### config.mk
export PLATFORM = ihp-sg13g2
export DESIGN_NAME = bip_tx_report
export DESIGN_NICKNAME = d
export VERILOG_FILES = /design/src/rtl/bip_tx_report_pkg.sv /design/src/rtl/bip_cycle_counter.sv /design/src/rtl/bip_tx_report.sv
export SDC_FILE = /design/constraint.sdc
export NUM_CORES = 1
export LEC_CHECK = 0
export BUFFER_PORTS_ARGS = -buffer_cell sg13g2_buf_2
export CORE_ASPECT_RATIO = 1.2
export CORE_MARGIN = 25
export CORE_UTILIZATION = 45
export CTS_CLUSTER_DIAMETER = 100
export DETAILED_ROUTE_END_ITERATION = 10
export PLACE_DENSITY = 0.67
export SYNTH_ARGS = -nofsm -noshare
export SYNTH_HDL_FRONTEND = slang
export SYNTH_SLANG_ARGS = --single-unit
export TNS_END_PERCENT = 20
### constraint.sdc
create_clock -name i_clock -period 1.4 [get_ports i_clock]
set_clock_uncertainty 0.1 [all_clocks]
set_input_delay 0.07 -clock i_clock [delete_from_list [all_inputs] [get_ports i_clock]]
set_output_delay 0.07 -clock i_clock [all_outputs]
set_load 0.01 [all_outputs]
### src/rtl/bip_tx_report_pkg.sv
// Shared definitions for the BIP result-reporting stage: frame layout,
// FSM state encoding and a byte-select helper for the flat frame register.
package bip_tx_report_pkg;

  localparam logic [7:0] HEADER    = 8'hA5;
  localparam int         FRAME_LEN = 7;
  localparam int         BYTE_W    = 8;
  localparam int         FRAME_W   = FRAME_LEN * BYTE_W;
  localparam int         IDX_W     = $clog2(FRAME_LEN);

  localparam logic [IDX_W-1:0] LAST_IDX = IDX_W'(FRAME_LEN - 1);

  typedef enum logic [1:0] {
    ST_IDLE = 2'd0,
    ST_SEND = 2'd1,
    ST_WAIT = 2'd2,
    ST_DONE = 2'd3
  } state_e;

  // Byte 0 sits in the least significant byte of the flat frame.
  function automatic logic [BYTE_W-1:0] frame_byte(input logic [FRAME_W-1:0] frame,
                                                   input logic [IDX_W-1:0]   idx);
    return frame[{idx, 3'b000} +: BYTE_W];
  endfunction

endpackage

### src/rtl/bip_cycle_counter.sv
// Saturating up-counter with enable and asynchronous active-low clear;
// it stops at all-ones instead of wrapping.
module bip_cycle_counter
  import bip_tx_report_pkg::*;
#(
  parameter int NB_CYCLE = 16
) (
  input  logic                i_clock,
  input  logic                i_clear_n,
  input  logic                i_enable,
  output logic [NB_CYCLE-1:0] o_count
);

  logic [NB_CYCLE-1:0] count_q;
  logic [NB_CYCLE-1:0] count_d;

  // Next count: hold at all-ones once reached.
  always_comb begin
    count_d = count_q;
    if (i_enable && (count_q != {NB_CYCLE{1'b1}})) begin
      count_d = count_q + {{(NB_CYCLE-1){1'b0}}, 1'b1};
    end else begin
      count_d = count_q;
    end
  end

  // Count register.
  always_ff @(posedge i_clock or negedge i_clear_n) begin
    if (!i_clear_n) begin
      count_q <= {NB_CYCLE{1'b0}};
    end else begin
      count_q <= count_d;
    end
  end

  assign o_count = count_q;

endmodule

### src/rtl/bip_tx_report.sv
// Captures accumulator, PC and run length when the BIP processor halts and
// streams them to the UART TX as one fixed 7-byte frame per run.
module bip_tx_report
  import bip_tx_report_pkg::*;
#(
  parameter int NB_INSTRUCTION = 16,
  parameter int NB_ADDR        = 11,
  parameter int NB_DATA        = 8,
  parameter int NB_CYCLE       = 16
) (
  input  logic                      i_clock,
  input  logic                      i_reset,
  input  logic                      i_halt,
  input  logic [NB_INSTRUCTION-1:0] i_acc,
  input  logic [NB_ADDR-1:0]        i_pc,
  input  logic                      i_tx_done,
  output logic                      o_tx_start,
  output logic [NB_DATA-1:0]        o_tx_data,
  output logic                      o_busy,
  output logic                      o_done
);

  localparam int PC_PAD = NB_INSTRUCTION - NB_ADDR;

  state_e              state_q, state_d;
  logic [IDX_W-1:0]    idx_q, idx_d;
  logic [FRAME_W-1:0]  frame_q, frame_d;
  logic                tx_start_q, tx_start_d;
  logic [NB_DATA-1:0]  tx_data_q, tx_data_d;
  logic                busy_q, busy_d;
  logic                done_q, done_d;
  logic [NB_CYCLE-1:0] cycle_s;
  logic                count_en_s;

  assign count_en_s = (state_q == ST_IDLE) && !i_halt;

  bip_cycle_counter #(
    .NB_CYCLE (NB_CYCLE)
  ) u_cycle_counter (
    .i_clock   (i_clock),
    .i_clear_n (i_reset),
    .i_enable  (count_en_s),
    .o_count   (cycle_s)
  );

  // Next-state logic; outputs are derived from the next state so they register cleanly.
  always_comb begin
    state_d = state_q;
    idx_d   = idx_q;
    frame_d = frame_q;
    case (state_q)
      ST_IDLE: begin
        if (i_halt) begin
          frame_d = {cycle_s, {PC_PAD{1'b0}}, i_pc, i_acc, HEADER};
          idx_d   = {IDX_W{1'b0}};
          state_d = ST_SEND;
        end else begin
          state_d = ST_IDLE;
        end
      end
      ST_SEND: state_d = ST_WAIT;
      ST_WAIT: begin
        if (!i_tx_done) begin
          state_d = ST_WAIT;
        end else if (idx_q == LAST_IDX) begin
          state_d = ST_DONE;
        end else begin
          idx_d   = idx_q + {{(IDX_W-1){1'b0}}, 1'b1};
          state_d = ST_SEND;
        end
      end
      ST_DONE: state_d = ST_DONE;
      default: state_d = ST_IDLE;
    endcase

    tx_start_d = (state_d == ST_SEND);
    busy_d     = (state_d == ST_SEND) || (state_d == ST_WAIT);
    done_d     = (state_d == ST_DONE);
    if (tx_start_d) begin
      tx_data_d = frame_byte(frame_d, idx_d);
    end else begin
      tx_data_d = tx_data_q;
    end
  end

  // State, frame and output registers; reset abandons any partial frame.
  always_ff @(posedge i_clock or negedge i_reset) begin
    if (!i_reset) begin
      state_q    <= ST_IDLE;
      idx_q      <= {IDX_W{1'b0}};
      frame_q    <= {FRAME_W{1'b0}};
      tx_start_q <= 1'b0;
      tx_data_q  <= {NB_DATA{1'b0}};
      busy_q     <= 1'b0;
      done_q     <= 1'b0;
    end else begin
      state_q    <= state_d;
      idx_q      <= idx_d;
      frame_q    <= frame_d;
      tx_start_q <= tx_start_d;
      tx_data_q  <= tx_data_d;
      busy_q     <= busy_d;
      done_q     <= done_d;
    end
  end

  assign o_tx_start = tx_start_q;
  assign o_tx_data  = tx_data_q;
  assign o_busy     = busy_q;
  assign o_done     = done_q;

endmodule

======== Word-level counts from Yosys, hierarchy flattened ========
Index checks and enable logic that the tools add are counted.
operators by class
  add/sub/neg operators ................... 2
  multipliers ............................. 0
  div/mod/pow operators ................... 0
  order comparisons ....................... 0
  equality and inequality tests ........... 8
  shifts and indexed selects .............. 1
  mux-type cells .......................... 10
  bitwise operators ....................... 0
  reduce and logical (&&, ||, !) cells .... 5
operator list
  kind                                                                    count
  56-bit two-way mux                                                      2
  56-bit by 7-bit variable part select with 8-bit output                  1
  16-bit by 1-bit adder with 16-bit output (second input constant)        1
  16-bit != test (second input constant)                                  1
  3-bit two-way mux                                                       3
  2-bit equality test (second input constant)                             4
  2-bit one-hot mux with 4 select lines                                   1
  3-bit one-hot mux with 2 select lines                                   1
  2-bit by 1-bit equality test with 1-bit output (second input constant)  2
  2-bit two-way mux                                                       2
  3-bit by 1-bit adder with 3-bit output (second input constant)          1
  3-bit equality test (second input constant)                             1
  1-bit logical AND                                                       2
  2-bit logical NOT                                                       1
  1-bit logical NOT                                                       1
  1-bit logical OR                                                        1
  1-bit two-way mux                                                       1
word-level totals
  register bits after elaboration ......... 88
  bits in latches ......................... 0
  bits in writable memories ............... 0
  memory bits (read-only) ................. 0
  input port bits ......................... 31
  output and inout port bits .............. 11
  logic and storage cells ................. 34
  memories ................................ 0

======== Depth between registers and ports, before layout ========
Gate-level depths: netlist of the first run.
  depth in word-level cells ............... 6
  gate-level depth with buffers ........... 10
  mapped depth without buffers ............ 7

======== By module ========
A second synthesis of the first run with hierarchy kept.
unflattened totals
  cell total of the unflattened synthesis .. 361
  area, all modules ....................... 7,478.5 um^2
modules (own cells, without submodules)
  module             instances  cells each  area an instance (um^2)  seq. area each (um^2)
  bip_tx_report      1          293         6,157.7                  3,527.2
  bip_cycle_counter  1          68          1,320.8                  783.8

======== Worst setup path after synthesis of the first run ========
OpenSTA, ideal clock, no wires.
  kind .................................... register -> register
  start ................................... register state_q[0]
  end ..................................... register tx_data_q[1], in the netlist o_tx_data[1]
  setup time .............................. 0.138 ns
  arrival ................................. 1.193 ns
  data required time ...................... 1.162 ns
  slack ................................... -0.031 ns
  stages on the path, launching flop included .. 11
  buffers on the path ..................... 4
  period minus slack after synthesis ...... 1.431 ns
  path through ............................ dfrbpq_1 > buf_16 > nand3b_1 > buf_4 > or3_2 > buf_8 > and2_1 > buf_8 > mux2_1 > a21oi_1 > a221oi_1
on the way
  cells in the longest elaborated chain, start to end .. 3
  elaborated cells between the ends (all ways) .. 9
  classes of those cells .................. 4 x eq/ne; 1 x shift; 3 x mux; 1 x reduce/logical
ends and longest elaborated chain
  element                                                                                                                          RTL line                                      source
  from (decl)                                                                                                                      bip_tx_report.sv:25                           state_e state_q, state_d;
  from (signal assigned)                                                                                                           bip_tx_report.sv:97                           state_q <= state_d;
  2-bit equality test (tied with other cells)                                                                                      bip_tx_report.sv:51                           case (state_q)
  3-bit one-hot mux with 2 select lines (tied with other cells)                                                                    bip_tx_report.sv:51
  56-bit by 7-bit variable part select with 8-bit output / 2-bit by 1-bit equality test with 1-bit output (equally long branches)  bip_tx_report_pkg.sv:23, bip_tx_report.sv:76
  to (signal assigned)                                                                                                             bip_tx_report.sv:93                           tx_data_q <= {NB_DATA{1'b0}};
  to (signal assigned)                                                                                                             bip_tx_report.sv:101                          tx_data_q <= tx_data_d;
  to (decl)                                                                                                                        bip_tx_report.sv:29                           logic [NB_DATA-1:0] tx_data_q, tx_data_d;
Parallel ways exist; a longest one is shown, timed or not.
A chain may end at the register's enable or synchronous reset.

======== Final worst setup path of the first run ========
  start ................................... register state_q[0]
  end ..................................... register tx_data_q[3], in the netlist o_tx_data[3]
The elaborated chain is that of the path after synthesis.

==> results of run 1 <==
## critical path: cells and delay by family (launching register included)
| kind | cells | cell delay [ns] |
|---|---|---|
| buffers and inverters | 2 | 0.20 |
| DFF | 1 | 0.18 |
| and+or+nand+nor | 3 | 0.35 |
| AOI/OAI and AO/OA | 2 | 0.30 |
| muxes | 1 | 0.16 |
## power by group
group	switching (µW)	total (µW)	internal (µW)
logic	1040	2160	1130
clock network	802	2580	1780
registers	257	4630	4370
## logic make-up after synthesis
kind of cell / Yosys count / share of synthesized area (%)
buffers and inverters: 47 / 6.778
AO/OA/AOI/OAI: 72 / 9.218
AND/OR/NAND/NOR: 139 / 15.75
multiplexers: 54 / 12.22
XOR/XNOR: 13 / 2.350
flip-flops: 88 / 53.68
## area by class of cell
type                       instances  share of cell area [%]
inverter                          14                  0.7407
timing repair buffer             173                   17.76
multi-input combinational        278                   31.34
sequential                        88                   41.96
clock inverter                     8                  0.4233
clock buffer                      24                   7.778
## layer usage
metal   routed length (µm)  vias up
Metal1                   -     1851
Metal2                8564     1673
Metal3                6709       92
Metal4                 497        5
Metal5                  24        -
## through the flow
| step | instance area (µm²) | TNS (ns) | setup slack, ns | utilization, % |
|---|---|---|---|---|
| floorplan | 8043 | -0.01811 | -0.004809 | - |
| global route | 10290 | -0.6202 | -0.05947 | 58.98 |
| CTS | 10100 | 0 | 0.003537 | 57.88 |
| global placement | 8754 | -0.2417 | -0.07053 | 50.19 |
| detailed placement | 8754 | -0.3852 | -0.09664 | 50.19 |
| finish | 10290 | -0.0001281 | -0.0001281 | 58.98 |
## flip-flops by register name (all words and copies together), names as in the netlist
register / cells
o_tx_data: 8
u_cycle_counter.o_count: 16
state_q: 2
o_tx_start: 1
o_busy: 1
o_done: 1
frame_q: 56
idx_q: 3
## synthesized netlist by cell type (2+ instances only)
cell	n	area share [%]
sg13g2_buf_16	2	1.1
sg13g2_and2_1	14	1.6
sg13g2_buf_8	5	1.5
sg13g2_inv_1	14	0.95
sg13g2_nor2_2	2	0.27
sg13g2_nand2_2	2	0.27
sg13g2_nor3_1	14	1.6
sg13g2_nand4_1	5	0.68
sg13g2_mux2_1	53	12
sg13g2_o21ai_1	31	3.5
sg13g2_xnor2_1	12	2.2
sg13g2_nor2_1	26	2.3
sg13g2_or2_2	2	0.27
sg13g2_nor2b_1	3	0.34
sg13g2_buf_4	6	1.1
sg13g2_nand2b_1	15	1.7
sg13g2_nor4_1	9	1.2
sg13g2_a221oi_1	12	2.2
sg13g2_a21o_1	4	0.63
sg13g2_dfrbpq_1	88	54
sg13g2_nand3_1	12	1.4
sg13g2_or3_1	3	0.47
sg13g2_a21oi_1	23	2.6
sg13g2_buf_1	5	0.45
sg13g2_nand2_1	22	2.0
sg13g2_and4_1	2	0.36
sg13g2_nand3b_1	5	0.79
sg13g2_buf_2	15	1.7
## repair_timing
item                                   CTS  global route
endpoints found under the hold margin   33             0
hold buffers                            29             0
pin swaps                                0             9
setup buffers                            2             8
setup endpoints to repair                8            19
gates resized for setup                  1            23
## cells in the final DEF (no fill, tap or decap), types with 4 or more instances in the layout
| cell | Yosys | layout |
|---|---|---|
| sg13g2_a21o_1 | 4 | 4 |
| sg13g2_buf_4 | 6 | 8 |
| sg13g2_buf_8 | 5 | 10 |
| sg13g2_xnor2_1 | 12 | 12 |
| sg13g2_buf_1 | 5 | 77 |
| sg13g2_buf_2 | 15 | 57 |
| sg13g2_a21oi_1 | 23 | 22 |
| sg13g2_nor2_1 | 26 | 25 |
| sg13g2_nor3_1 | 14 | 14 |
| sg13g2_mux2_1 | 53 | 53 |
| sg13g2_dfrbpq_1 | 88 | 85 |
| sg13g2_nand2b_1 | 15 | 13 |
| sg13g2_dlygate4sd3_1 | 0 | 29 |
| sg13g2_nor4_1 | 9 | 7 |
| sg13g2_nand2_1 | 22 | 22 |
| sg13g2_a221oi_1 | 12 | 12 |
| sg13g2_and2_1 | 14 | 12 |
| sg13g2_buf_16 | 2 | 16 |
| sg13g2_inv_1 | 14 | 22 |
| sg13g2_nand3b_1 | 5 | 5 |
| sg13g2_nand4_1 | 5 | 5 |
| sg13g2_o21ai_1 | 31 | 31 |
| sg13g2_nand3_1 | 12 | 12 |
## worst max-delay path by stage
| stage | endpoint | slack [ns] |
|---|---|---|
| after global placement | o_tx_data[2]$_DFFE_PN0P_ | -0.07 |
| after detailed placement | o_tx_data[1]$_DFFE_PN0P_ | -0.1 |
| after floorplan | o_tx_data[6]$_DFFE_PN0P_ | -0.005 |
| after global routing | o_tx_data[6]$_DFFE_PN0P_ | -0.06 |
| final | o_tx_data[3]$_DFFE_PN0P_ | -0.0001 |
| after CTS | o_tx_data[3]$_DFFE_PN0P_ | 0.004 |
==> flow_summary.yaml, run 1 <==
timing:
  fin_worst_hold_slack_ns: 0.03598
  maxClockFrequency_ghz: 0.7142
  grt_setup_unrepaired: "yes"
  final-max-slew-violation-count: 0
  fanout_violations: 1
  finalHoldViolations: 0
  max_slew_margin_pct: 86.02
  setup_viol_count_final: 1
  final.setup.worst_slack_ns: -0.0001281
  worst_slew_pin_slew_ns: 0.3505
  final_period_minus_worst_setup_slack_ns: 1.400
  period_utilization_post_route_pct: 100.0
hold_path:
  hold-path-endpoint: "o_busy$_DFF_PN0_"
  launch_instance_of_the_worst_min_delay_path: "i_halt"
  whs_path_cells: 4
  worst_hold_path_type: "input port to register"
global_route:
  gr-usage-metal4_pct: 0.07826
  grt_overflow: 0
  grt_start_max_net_pins: 17
  initial_antenna_violation_count: 0
  grt_pass1_vias: 3875
  groute.usage.overall_pct: 6.553
  busiest_layer: "Metal2"
  gr-usage-metal2_pct: 16.85
  grt_first_pass_wirelength_um: 25110
  gr-usage-metal3_pct: 9.950
cts:
  cts_buffers: 17
  cts_tree: "built"
  max-clock-path-buffers: 2
  root_buffer: "sg13g2_buf_8"
  path_clk_slew_ns: 0.03
  clkLatencyLatePin_ns: 0.30
  clock-sinks: 88
  htree_levels: 4
synthesis:
  synthDistinctLibCells: 35
  dominantRegCellSynth: "sg13g2_dfrbpq_1"
  synthesis.instances: 413
  syn-mean-instance-area_um2: 19.44
  post_synthesis_net_count: 444
  yosys_warnings: 1
  synth.yosys.seq_area_share_pct: 53.68
  syn_area_um2: 8031
  synth-seq-cells: 88
drt:
  wirelength_um: 15800
  post-route-drc-count: 0
  avgViaCountPerCell: 6.190
  post_drt_wl_per_cell_um: 27.00
  detail_route.first_pass.iterations: 4
  drtAntennaViolNets: 0
  drt_iter0_drc: 204
  count_of_vias_placed_by_the_detailed_router: 3621
final_layout:
  design.final.nets: 603
  multiInputGateArea_um2: 3224
  final-instance-count-excl-fill: 585
  area.sequential_um2: 4316
  area_growth_syn_to_layout_pct: 28.11
  fill_cells: 869
  drive_above_1_share_pct: 19.15
  num_antenna_cells: 0
floorplanning:
  core_region_area_um2: 17440
  number_of_tap_instances: 0
  start_util_pct: 46.04
  row_count: 38
  floorplan.die_area_um2: 33760
  fp.dieH_um: 196.3
  ios: 42
  die_w_um: 172.0
power:
  power_uw: 9373
  total_leakage_power_uw: 0.5319
  cellPowerDensity_nw_per_um2: 911.1
  maximum_resistive_drop_on_vdd_v: 0.01841
critical_path:
  timing.reg2reg.setup_slack_ns: -0.0001
  critical_path.startpoint: "state_q[0]$_DFF_PN0_"
  setup.worst_path.class: "register to register"
  slowest_delay_ns: 0.18
  reg2reg_from: "state_q[0]$_DFF_PN0_"
  cp_cell_sequence: "nand3b_1, buf_4, o21ai_1, and2_2, buf_2, mux2_1, a221oi_1, nor3_1"
  crit-reg2reg-capture: "o_tx_data[3]$_DFFE_PN0P_"
  critPathRequiredTime_ns: 1.48
  crit_arrival_ns: 1.48
  start_kind: "register"
  crit_path_end_kind: "register"
  reg2reg_depth: 8
  cpMaxStageDelayCell: "sg13g2_dfrbpq_2"
  worst-path-max-fanout: 6
outcome:
  outcome: "complete, but fails checks"
  violated_checks: "max-fanout violations, negative setup slack"
placement:
  detailed_place_hpwl_um: 11960
  dp_cells: 514
  finalWeightedCongestion: 0.4671
  place.port_buffers: 41
run:
  maxCapViolations: 0
Power figures use the tool's default switching activity.
==> inputs of run 2 (changes only) <==
- PLACE_DENSITY: 0.67 -> unset
- clock period: 1.4 -> 1.6 ns (I/O delays scaled with it)
==> run 2 against run 1 <==
  * The run ends with max-fanout violations unresolved
  * Non-clock buffer count is 38 lower
  * Clock power is 16% lower
  * Worst hold slack gained 0.015 ns
  * Routed wire length is 3.0% lower
  * Count of clock-buffer cells in the layout shrank 7
  * Critical endpoint is now o_tx_data[2]$_DFFE_PN0P_
==> flow_summary.yaml, run 2 (synthesis gave the netlist of run 1 again) <==
outcome:
  outcome: "complete, but fails checks"
  violated_checks: "max-fanout violations"
final_layout:
  drive_above_1_share_pct: 17.59
  num_antenna_cells: 0
  multiInputGateArea_um2: 3217
  fill_cells: 920
  area.sequential_um2: 4313
  area_growth_syn_to_layout_pct: 22.48
  design_area_um2: 9836
  final_cell_mix: "sg13g2_dfrbpq_1 (87), sg13g2_buf_2 (54), sg13g2_mux2_1 (53), sg13g2_buf_1 (45), sg13g2_o21ai_1 (31)"
  mostFrequentLayoutCell: "sg13g2_dfrbpq_1"
  largest_register_ff_count: 56
  max_flop_register: "frame_q"
  design.final.nets: 565
timing:
  grt_setup_unrepaired: "yes"
  period_utilization_post_route_pct: 95.24
  final_period_minus_worst_setup_slack_ns: 1.524
  fanout_violations: 1
  finalSetupTns_ns: 0
  max_slew_margin_pct: 90.43
  setup_viol_count_final: 0
  worst_slew_pin_slew_ns: 0.2401
  fin_worst_hold_slack_ns: 0.05097
  final-max-slew-violation-count: 0
  finalHoldViolations: 0
  maxClockFrequency_ghz: 0.6563
global_route:
  grt_start_max_net_pins: 17
  groute.usage.overall_pct: 6.366
  grt_pass1_vias: 3561
  initial_antenna_violation_count: 0
  grt_overflow: 0
  grt_first_pass_wirelength_um: 24100
cts:
  cts_buffers: 17
  max-clock-path-buffers: 2
  htree_levels: 4
  root_buffer: "sg13g2_buf_8"
  clock-sinks: 88
  cts_tree: "built"
  path_clk_slew_ns: 0.03
  clkLatencyLatePin_ns: 0.30
drt:
  post_drt_wl_per_cell_um: 28.36
  wl_metal3_um: 6337
  route.metal4.wl_um: 364
  wirelength_um: 15310
  drt_iter0_drc: 234
  post-route-drc-count: 0
  drtAntennaViolNets: 0
  detail_route.first_pass.iterations: 4
  metal2Wirelength_um: 8612
  avgViaCountPerCell: 6.337
  count_of_vias_placed_by_the_detailed_router: 3422
critical_path:
  start_kind: "register"
  crit_path_end_kind: "register"
  crit_arrival_ns: 1.58
  cpMaxStageDelayCell: "sg13g2_dfrbpq_1"
  setup.worst_path.class: "register to register"
  critPathRequiredTime_ns: 1.65
  worst-path-max-fanout: 6
  slowest_delay_ns: 0.25
  cp_cell_sequence: "nand2_2, buf_1, or2_2, mux2_1, and2_2, a21oi_1, a221oi_1"
power:
  power_uw: 8004
  maximum_resistive_drop_on_vdd_v: 0.01790
  cellPowerDensity_nw_per_um2: 813.8
  total_leakage_power_uw: 0.5504
placement:
  place.port_buffers: 41
  finalWeightedCongestion: 0.4828
  placement.cell_area_um2: 8448
  detailed_place_hpwl_um: 11880
hold_path:
  worst_hold_path_type: "input port to register"
floorplanning:
  ios: 42
  row_count: 38
  core_region_area_um2: 17440
  number_of_tap_instances: 0
  floorplan.die_area_um2: 33760
  die_w_um: 172.0
  start_util_pct: 46.04
  fp.dieH_um: 196.3
run:
  maxCapViolations: 0
==> run 2: cell types whose count changed in the layout (fill, tap and decap cells not counted), sizes merged <==
cell,delta
buf,-45
==> run 2: through the flow <==
step / setup WS (ns) / utilization [%] / instances
final: 0.07621 / 56.39 / 540
after CTS: 0.001984 / 55.77 / 534
after floorplan: 0.1691 / - / 413
after global routing: -0.005265 / 56.39 / 540
after detailed placement: -0.02626 / 48.43 / 478
after global placement: 0.04651 / 48.43 / 478
==> run 2: final timing paths <==
kind | startpoint | to | slack (ns) | depth (start not counted)
hold reg to reg | frame_q[38]$_DFF_PN0_ | frame_q[38]$_DFF_PN0_ | 0.17 | 1
setup / recovery | idx_q[0]$_DFF_PN0_ | o_tx_data[2]$_DFFE_PN0P_ | 0.08 | 7
min in group asynchronous | i_reset | frame_q[7]$_DFF_PN0_ | 0.31 | 2
hold / removal | i_halt | frame_q[51]$_DFF_PN0_ | 0.05 | 5
setup reg to reg | idx_q[0]$_DFF_PN0_ | o_tx_data[2]$_DFFE_PN0P_ | 0.08 | 7
max in group asynchronous | i_reset | u_cycle_counter.o_count[0]$_DFFE_PN0P_ | 0.65 | 4
==> run 2: power breakdown <==
| part | switching, µW | total (µW) | internal (µW) |
|---|---|---|---|
| clock | 670 | 2180 | 1510 |
| sequential | 267 | 4090 | 3820 |
| combinational | 863 | 1740 | 872 |
==> run 2: what timing repair did <==
action	CTS	global route
endpoints found under the hold margin	34	0
setup buffers	2	6
hold buffers	29	0
resized for setup	0	16
setup endpoints to repair	3	16
pin swaps	1	4
==> run 2: final cells by class <==
| class | count | area share (%) |
|---|---|---|
| Clock inverter | 8 | 0.4427 |
| Inverter | 14 | 0.7748 |
| Clock buffer | 17 | 7.619 |
| Timing Repair Buffer | 135 | 14.61 |
| Multi-Input combinational cell | 278 | 32.71 |
| Sequential cell | 88 | 43.85 |
==> run 2: worst max-delay path: cells and delay by family, from the launching register on <==
family | cells | cell delay [ns]
AOI/OAI and AO/OA | 2 | 0.32
buffers and inverters | 1 | 0.11
muxes | 1 | 0.16
and+or+nand+nor | 3 | 0.44
DFF | 1 | 0.25
==> run 2: layer usage <==
layer / track usage [%] / share of wire, %
Metal3: 9.415 / 41
Metal4: 0.1174 / 2.4
Metal5: 0 / 0
Metal2: 16.64 / 56
==> inputs of run 3 (changes only) <==
- SETUP_SLACK_MARGIN: unset -> 0.02
- clock period: 1.6 -> 1.56 ns (I/O delays scaled with it)
==> run 3 against run 2 <==
  * The run still ends with max-fanout violations unresolved
  * Worst hold slack better by 0.12 ns
  * Global-route usage down 0.070 points
  * Routed wire length down 1.0%
  * First-iteration DRC count down 20%
  * Flip-flop and latch count unchanged
==> flow_summary.yaml, run 3 (synthesis gave the netlist of run 1 again) <==
outcome:
  outcome: "complete, but fails checks"
  violated_checks: "max-fanout violations"
final_layout:
  fill_cells: 893
  design.final.nets: 571
  max_flop_register: "frame_q"
  largest_register_ff_count: 56
  multiInputGateArea_um2: 3192
  num_antenna_cells: 0
  finish.utilization_pct: 56.57
  area.sequential_um2: 4315
  drive_above_1_share_pct: 17.77
  mostFrequentLayoutCell: "sg13g2_dfrbpq_1"
  area_growth_syn_to_layout_pct: 22.89
  final_cell_mix: "sg13g2_dfrbpq_1 (86), sg13g2_buf_2 (57), sg13g2_mux2_1 (52), sg13g2_buf_1 (46), sg13g2_o21ai_1 (31)"
timing:
  finalSetupTns_ns: 0
  period_utilization_post_route_pct: 93.02
  final_period_minus_worst_setup_slack_ns: 1.451
  setup_viol_count_final: 0
  final-max-slew-violation-count: 0
  max_slew_margin_pct: 86.71
  finalHoldViolations: 0
  worst_slew_pin_slew_ns: 0.3333
  maxClockFrequency_ghz: 0.6891
  grt_setup_unrepaired: "yes"
  fin_worst_hold_slack_ns: 0.1739
  fanout_violations: 1
  final.setup.worst_slack_ns: 0.1088
power:
  total_leakage_power_uw: 0.5529
  power.switching_fraction_pct: 22.04
  share_comb_of_total_power_pct: 22.0
  power_uw: 8190
  maximum_resistive_drop_on_vdd_v: 0.01711
  power_frac_clock_pct: 27.1
  seq_power_share_pct: 50.9
  internal-power_uw: 6384
  switching_power_uw: 1805
  cellPowerDensity_nw_per_um2: 829.9
drt:
  wl_metal3_um: 6392
  metal2Wirelength_um: 8023
  post_drt_wl_per_cell_um: 27.77
  avgViaCountPerCell: 6.310
  route.metal4.wl_um: 744
  wirelength_um: 15160
  detail_route.first_pass.iterations: 4
  post-route-drc-count: 0
  count_of_vias_placed_by_the_detailed_router: 3445
  drt_iter0_drc: 187
  drtAntennaViolNets: 0
cts:
  root_buffer: "sg13g2_buf_8"
  clock-sinks: 88
  clkLatencyLatePin_ns: 0.30
  path_clk_slew_ns: 0.03
  cts_buffers: 17
  cts_tree: "built"
  max-clock-path-buffers: 2
  htree_levels: 4
floorplanning:
  row_count: 38
  floorplan.die_area_um2: 33760
  ios: 42
  start_util_pct: 46.04
  number_of_tap_instances: 0
  core_region_area_um2: 17440
  die_w_um: 172.0
  fp.dieH_um: 196.3
critical_path:
  reg2reg_from: "state_q[0]$_DFF_PN0_"
  worst-path-max-fanout: 8
  slowest_delay_ns: 0.35
  crit_path_end_kind: "register"
  critPathRequiredTime_ns: 1.61
  start_kind: "input port"
  setup.worst_path.class: "input port to register"
  cp_cell_sequence: "dlygate4sd3_1, buf_2, nand2b_1, nor2_1, buf_4, buf_2, nor4_1, nor4_1, nand3_1, a221oi_1"
  cpMaxStageDelayCell: "sg13g2_dlygate4sd3_1"
  critical_path.startpoint: "i_halt"
  crit_arrival_ns: 1.50
global_route:
  grt_pass1_vias: 3586
  grt_overflow: 0
  grt_start_max_net_pins: 17
  groute.usage.overall_pct: 6.296
  initial_antenna_violation_count: 0
  grt_first_pass_wirelength_um: 23750
hold_path:
  launch_instance_of_the_worst_min_delay_path: "frame_q[6]$_DFF_PN0_"
  worst_hold_path_type: "register to register"
placement:
  dp_worst_setup_slack_ns: 0.07670
  detailed_place_hpwl_um: 12010
  finalWeightedCongestion: 0.4744
  place.port_buffers: 41
run:
  maxCapViolations: 0
[run 3: cell types whose count changed in the layout (fill, tap and decap cells not counted), sizes merged]
cell,change
dlygate4sd3,+1
buf,+5
[run 3: stage by stage]
stage | instances | area (µm²)
after floorplan | 413 | 8031
after global placement | 489 | 8539
after detailed placement | 489 | 8539
after CTS | 544 | 9821
after global routing | 546 | 9869
final | 546 | 9869
[run 3: cell type report]
class,count,share of cell area [%]
inverter,14,0.7722
multi-input combinational,278,32.34
clock buffer,17,7.593
timing repair buffer,141,15.13
clock inverter,8,0.4413
sequential,88,43.72
[run 3: per-layer routing]
metal	share of wire, %	global-route usage, %	vias up
Metal5	0	0	-
Metal4	4.9	0	0
Metal3	42	9.604	86
Metal2	53	16.21	1583
Metal1	-	-	1776
[run 3: worst max-delay path: cells and delay by family]
family / cells / cell delay (ns)
AND/OR/NAND/NOR: 5 / 0.56
AO/OA/AOI/OAI: 1 / 0.15
buffers and inverters: 4 / 0.72
[run 3: worst paths after layout]
check	to	slack [ns]	depth (start not counted)
min reg2reg	frame_q[6]$_DFF_PN0_	0.17	1
min	frame_q[6]$_DFF_PN0_	0.17	1
max reg2reg	o_tx_data[1]$_DFFE_PN0P_	0.11	9
max	o_tx_data[0]$_DFFE_PN0P_	0.11	10
min in group asynchronous	idx_q[0]$_DFF_PN0_	0.30	2
max in group asynchronous	frame_q[33]$_DFF_PN0_	0.49	4
[run 3: power groups by stage]
stage / Sequential (µW) / Combinational, µW / Clock, µW
after floorplan: 4130 / 1320 / 0
after global placement: 4180 / 1700 / 0
after detailed placement: 4200 / 1720 / 0
after CTS: 4170 / 1780 / 2260
after global routing: 4220 / 1980 / 2340
final: 4170 / 1800 / 2220
[run 3: timing repair]
action,4_1_cts,5_1_grt
hold buffers,30,0
hold endpoints to repair,34,0
gates resized for setup,0,11
endpoints found under the setup margin,0,11
setup buffers,0,2
